--- config.mk ---
export PLATFORM = asap7
export DESIGN_NAME = traffic_lights
export DESIGN_NICKNAME = d
export VERILOG_FILES = /design/src/rtl/traffic_lights.sv
export SDC_FILE = /design/constraint.sdc
export NUM_CORES = 1
export LEC_CHECK = 0
export BUFFER_PORTS_ARGS = -buffer_cell BUFx2_ASAP7_75t_R
export CAP_MARGIN = 20
export CORE_ASPECT_RATIO = 0.75
export CORE_MARGIN = 0.5
export CORE_UTILIZATION = 45
export CORNER = WC
export DETAILED_ROUTE_END_ITERATION = 10
export HOLD_SLACK_MARGIN = 10.0
export PLACE_DENSITY = 0.72
export SETUP_SLACK_MARGIN = 30.0
export SLEW_MARGIN = 20
export SYNTH_ARGS = -nofsm -noshare
export SYNTH_HDL_FRONTEND = slang
export SYNTH_SLANG_ARGS = --single-unit
--- constraint.sdc ---
# times in ps, capacitances in fF
create_clock -name clk -period 1185 [get_ports clk]
set_clock_uncertainty 10 [all_clocks]
set_input_delay 296.25 -clock clk [delete_from_list [all_inputs] [get_ports clk]]
set_output_delay 296.25 -clock clk [all_outputs]
set_load 5 [all_outputs]
--- src/rtl/traffic_lights.sv ---
// -----------------------------------------------------------------------------
// traffic_lights
//
// Two-way intersection controller. Six phases run in a fixed loop:
//   AR_N -> NS_G -> NS_Y -> AR_E -> EW_G -> EW_Y -> AR_N ...
// All-red phases (AR_N, AR_E) last 2 ticks, yellows last 3 ticks and the
// greens last G ticks, where G is greenLightTime with 0 treated as 1.
// One tick is one clock cycle with ce high; ce low freezes everything.
//
// Ports
//   clk            in   1  system clock, rising edge
//   rst            in   1  synchronous active-high reset, wins over ce
//   ce             in   1  tick enable
//   greenLightTime in   6  green duration in ticks (0 behaves as 1)
//   lights         out  6  {NS red, NS yellow, NS green, EW red, EW yellow, EW green}
//   timeLeftNS     out  8  ticks until the NS lamp colour next changes (bit 7 = 0)
//   timeLeftEW     out  7  ticks until the EW lamp colour next changes
//   dbg_phase_o    out  3  current phase, for observation only
// -----------------------------------------------------------------------------
module traffic_lights (
    input  logic       clk,
    input  logic       rst,
    input  logic       ce,
    input  logic [5:0] greenLightTime,
    output logic [5:0] lights,
    output logic [7:0] timeLeftNS,
    output logic [6:0] timeLeftEW,
    output logic [2:0] dbg_phase_o
);

    typedef enum logic [2:0] {
        AR_N = 3'd0,
        NS_G = 3'd1,
        NS_Y = 3'd2,
        AR_E = 3'd3,
        EW_G = 3'd4,
        EW_Y = 3'd5
    } phase_t;

    localparam logic [5:0] LAMP_ALL_RED = 6'b100_100;
    localparam logic [5:0] LAMP_NS_G    = 6'b001_100;
    localparam logic [5:0] LAMP_NS_Y    = 6'b010_100;
    localparam logic [5:0] LAMP_EW_G    = 6'b100_001;
    localparam logic [5:0] LAMP_EW_Y    = 6'b100_010;

    localparam logic [5:0] DUR_ALL_RED  = 6'd2;
    localparam logic [5:0] DUR_YELLOW   = 6'd3;

    phase_t     phase_q;
    phase_t     phase_d;
    logic [5:0] cnt_q;
    logic [5:0] cnt_d;
    logic [5:0] lights_q;
    logic [5:0] lights_d;
    logic [5:0] green_time;

    // Zero is not a usable duration; it behaves as the shortest green.
    assign green_time = (greenLightTime == 6'd0) ? 6'd1 : greenLightTime;

    // Successor phase, its load value and its lamp pattern. greenLightTime
    // only matters here at the moment a green phase is entered, so changing
    // it mid-green never stretches or shortens the running phase.
    always_comb begin
        phase_d  = AR_N;
        cnt_d    = DUR_ALL_RED;
        lights_d = LAMP_ALL_RED;
        unique case (phase_q)
            AR_N: begin
                phase_d  = NS_G;
                cnt_d    = green_time;
                lights_d = LAMP_NS_G;
            end
            NS_G: begin
                phase_d  = NS_Y;
                cnt_d    = DUR_YELLOW;
                lights_d = LAMP_NS_Y;
            end
            NS_Y: begin
                phase_d  = AR_E;
                cnt_d    = DUR_ALL_RED;
                lights_d = LAMP_ALL_RED;
            end
            AR_E: begin
                phase_d  = EW_G;
                cnt_d    = green_time;
                lights_d = LAMP_EW_G;
            end
            EW_G: begin
                phase_d  = EW_Y;
                cnt_d    = DUR_YELLOW;
                lights_d = LAMP_EW_Y;
            end
            EW_Y: begin
                phase_d  = AR_N;
                cnt_d    = DUR_ALL_RED;
                lights_d = LAMP_ALL_RED;
            end
            default: begin
                phase_d  = AR_N;
                cnt_d    = DUR_ALL_RED;
                lights_d = LAMP_ALL_RED;
            end
        endcase
    end

    // Phase FSM with registered lamps. cnt_q counts down the ticks left in
    // the current phase; reaching 1 on a tick moves to the next phase.
    always_ff @(posedge clk) begin
        if (rst) begin
            phase_q  <= AR_N;
            cnt_q    <= DUR_ALL_RED;
            lights_q <= LAMP_ALL_RED;
        end else if (ce) begin
            if (cnt_q == 6'd1) begin
                phase_q  <= phase_d;
                cnt_q    <= cnt_d;
                lights_q <= lights_d;
            end else begin
                cnt_q <= cnt_q - 6'd1;
            end
        end
    end

    // Time until each direction's colour changes: the remainder of the
    // current phase plus every following phase in which that direction
    // keeps the same colour. Future greens use the live clamped G.
    // Largest result is 2 + 63 + 5 = 70, which fits in 7 bits.
    logic [6:0] cnt_w;
    logic [6:0] g_w;
    logic [6:0] ns_left;
    logic [6:0] ew_left;

    assign cnt_w = {1'b0, cnt_q};
    assign g_w   = {1'b0, green_time};

    always_comb begin
        ns_left = cnt_w;
        ew_left = cnt_w;
        unique case (phase_q)
            AR_N: begin
                ns_left = cnt_w;
                ew_left = cnt_w + g_w + 7'd5;
            end
            NS_G: begin
                ns_left = cnt_w;
                ew_left = cnt_w + 7'd5;
            end
            NS_Y: begin
                ns_left = cnt_w;
                ew_left = cnt_w + 7'd2;
            end
            AR_E: begin
                ns_left = cnt_w + g_w + 7'd5;
                ew_left = cnt_w;
            end
            EW_G: begin
                ns_left = cnt_w + 7'd5;
                ew_left = cnt_w;
            end
            EW_Y: begin
                ns_left = cnt_w + 7'd2;
                ew_left = cnt_w;
            end
            default: begin
                ns_left = cnt_w;
                ew_left = cnt_w;
            end
        endcase
    end

    assign lights      = lights_q;
    assign timeLeftNS  = {1'b0, ns_left};
    assign timeLeftEW  = ew_left;
    assign dbg_phase_o = phase_q;

endmodule

==> impl_metrics.py <==
metrics = {
    "floorplan": {
        "die_w_um": 9.99,
        "die_area_um2": 77.3,
        "rows": 24,
        "start_util_pct": 47.2,
        "io_pins": 33,
        "die_h_um": 7.74,
        "core_um2": 57.7,
    },
    "clock_network": {
        "ctsHoldBuffers": 0,
        "clock-root-buffer": "BUFx2",
        "cts_tree": "built",
        "clkTransAtPathRegs_ps": 40,
        "clockBufferDepth": 2,
        "cts_max_level": 1,
        "ctsResizeCount": 0,
        "cts_setup_buffers": 0,
        "numCtsBuffers": 3,
        "cts_num_sinks": 15,
        "clk_latency_ps": 63,
    },
    "timing": {
        "period_share_pct": 95.2,
        "finalHoldViolCount": 0,
        "relSlewSlack_pct": 24.2,
        "maxSlewViolCount": 0,
        "layout_min_cycle_time_ps": 1128,
        "setup_viol_count_final": 0,
        "fmax_ghz": 0.887,
        "rsz0062_at_grt": "no",
        "finalSetupTns_ps": 0,
        "hold_slack_ps": 112,
        "worst_slew_pin_slew_ps": 243,
    },
    "yosys": {
        "synth_comb_area_leader": "compound AO/OA/AOI/OAI gates",
        "yosysSeqAreaShare_pct": 16.1,
        "synthXorXnorAreaFrac_pct": 9.42,
        "ys_seq_elements": 15,
        "synth_cell_types": 39,
        "async_flop_share_pct": 0,
        "synth_flop_cell": "DFFHQNx1",
        "yosys_warnings": 1,
        "synthCells": 247,
        "syn_area_um2": 27.3,
        "syn_nets": 258,
        "synth_fa_ha_area_share_pct": 1.98,
        "synth_compound_gate_area_share_pct": 34.6,
        "synthSimpleGateAreaFrac_pct": 25.5,
        "syn_area_per_cell_um2": 0.110,
    },
    "route": {
        "antenna_left": 0,
        "dr.first_iter.drc_count": 82,
        "drt-vias-per-instance": 7.53,
        "num_vias": 2326,
        "routed_wl_um": 602,
        "firstDrtPassIters": 4,
        "avgRoutedWirePerCell_um": 1.95,
        "drc": 0,
    },
    "power_and_ir_drop": {
        "fin_total_pwr_uw": 45.6,
        "max-vdd-ir-drop_v": 0.000553,
        "p_int_uw": 26.7,
        "swShare_pct": 40.6,
        "p_leak_uw": 0.376,
        "p_seq_share_pct": 31.3,
        "pwr-share-comb_pct": 54.9,
        "power_density_mw_per_mm2": 1550,
        "clockPowerShare_pct": 13.8,
        "p_sw_uw": 18.5,
    },
    "global_route": {
        "grt.m4_usage_pct": 2.02,
        "use_m2_pct": 25.0,
        "grt_use_total_pct": 9.76,
        "grt-busiest-layer": "M2",
        "m3_usage_pct": 18.3,
        "grt_pass1_wl_um": 959,
        "first_global_vias": 2101,
        "grt_max_degree": 21,
        "grt_overflow": 0,
    },
    "outcome": {
        "outcome": "finished, final reports clean",
    },
    "critical_path": {
        "worstPathRequired_ps": 879,
        "start_kind": "input pin",
        "worstPathMaxFanout": 6,
        "max_stage_delay_ps": 191,
        "critical_path_arrival_ps": 821,
        "crit_slowest_cell": "FAx1",
        "critical_path_class": "in2out",
        "path_cells": "BUFx2, AND2x2, FAx1, INVx1, AO221x1, XNOR2x2, AO21x1, BUFx2",
        "cp_common_cell": "BUFx2",
        "worst_setup_path_end_kind": "primary output",
    },
    "layout": {
        "area_growth_pct": 7.70,
        "multi_input_area_um2": 19.5,
        "register_area_um2": 4.37,
        "layout_commonest_cell": "BUFx2",
        "diodes": 0,
        "final_cell_mix": "37 x BUFx2, 30 x INVx1, 25 x AO21x1, 18 x AND3x1, 16 x OA21x2",
        "final_nets": 273,
        "nFillCells": 328,
        "drive_gt1_share_pct": 37.5,
    },
    "min_path": {
        "hold_class": "reg2reg",
    },
    "placed_design": {
        "place_congestion": 0.553,
        "dpl.hpwl_um": 462,
        "numPortBuffers": 31,
    },
    "run": {
        "cap_viol_max_count": 0,
    },
}
## synthesized netlist by cell type, types with 2 or more instances
cell / instances / share of area [%]
INVx1: 30 / 4.8
AO21x1: 25 / 8.0
AND3x1: 18 / 5.8
OA21x2: 16 / 6.0
BUFx2: 15 / 4.0
DFFHQNx1: 15 / 16
OR3x1: 12 / 3.9
AND2x2: 11 / 3.5
NAND2x1: 11 / 3.5
XNOR2x2: 11 / 6.5
NOR2x1: 9 / 2.9
OA211x2: 8 / 3.4
AO221x1: 6 / 3.2
AND4x1: 5 / 1.9
AO32x1: 5 / 2.1
AOI21x1: 5 / 2.1
XOR2x2: 5 / 2.9
AO22x1: 4 / 1.9
BUFx3: 4 / 1.3
OAI21x1: 4 / 1.7
BUFx6f: 3 / 1.6
OR2x2: 3 / 0.96
AOI211x1: 2 / 1.3
AOI22x1: 2 / 1.1
FAx1: 2 / 1.5
OR4x1: 2 / 0.75
OR5x1: 2 / 0.86
## path summary, 6_finish.rpt
kind,start,endpoint,slack [ps],cells past startpoint
setup / recovery,greenLightTime[3],timeLeftEW[5],57,8
hold / removal,lights[5],lights[5],112,3
setup reg to reg,cnt_q[0],dbg_phase_o[1],663,5
hold reg to reg,lights[5],lights[5],112,3
## critical path: cells and delay by family
| kind | cells | cell delay [ps] |
|---|---|---|
| fa+ha+maj | 1 | 191 |
| buf+inv | 3 | 140 |
| compound gates | 2 | 97 |
| xor+xnor | 1 | 57 |
| simple gates | 1 | 38 |
## registers in the layout, summed over array words and instances (netlist names)
signal / flops
cnt_q: 6
lights: 6
dbg_phase_o: 3
## final cells by class
class,count,area share (%)
multi-input cells,177,66.3
flip-flops and latches,15,14.9
repair buffers,33,8.20
well taps,48,4.77
inverters,31,4.67
clock buffers,4,0.994
tie cells,1,0.149
## cells by family (layout without fill, tap and decap cells)
| group | Yosys count | after routing |
|---|---|---|
| flops | 15 | 15 |
| other cells | 1 | 1 |
| xor+xnor | 16 | 16 |
| fa+ha+maj | 3 | 3 |
| buf+inv | 54 | 68 |
| compound gates | 82 | 82 |
| simple gates | 76 | 76 |
## power groups by stage
stage | sequential, µW | combinational, µW | clock, µW
2_1_floorplan | 13.6 | 22.2 | 0
3_3_place_gp | 14.7 | 24.8 | 0
3_5_place_dp | 14.7 | 25.0 | 0
4_1_cts | 14.3 | 25.0 | 6.35
5_1_grt | 14.4 | 26.0 | 6.62
6_report | 14.3 | 25.0 | 6.29
## routing by layer
layer / vias up / routed length, µm
M7: - / 0
M6: 0 / 0
M5: 0 / 14
M4: 20 / 70
M3: 186 / 275
M2: 1226 / 241
M1: 894 / -
## per-stage QoR
stage	instance area (µm²)	worst slack, ps	utilization [%]	cells
finish	29.3	57.4	50.8	309
global route	29.3	48.4	50.8	309
CTS	29.3	60.0	50.8	309
detailed placement	29.1	60.8	50.3	305
global placement	29.1	70.4	50.3	305
floorplan	27.3	160	-	247
Power figures use the tool's default switching activity.
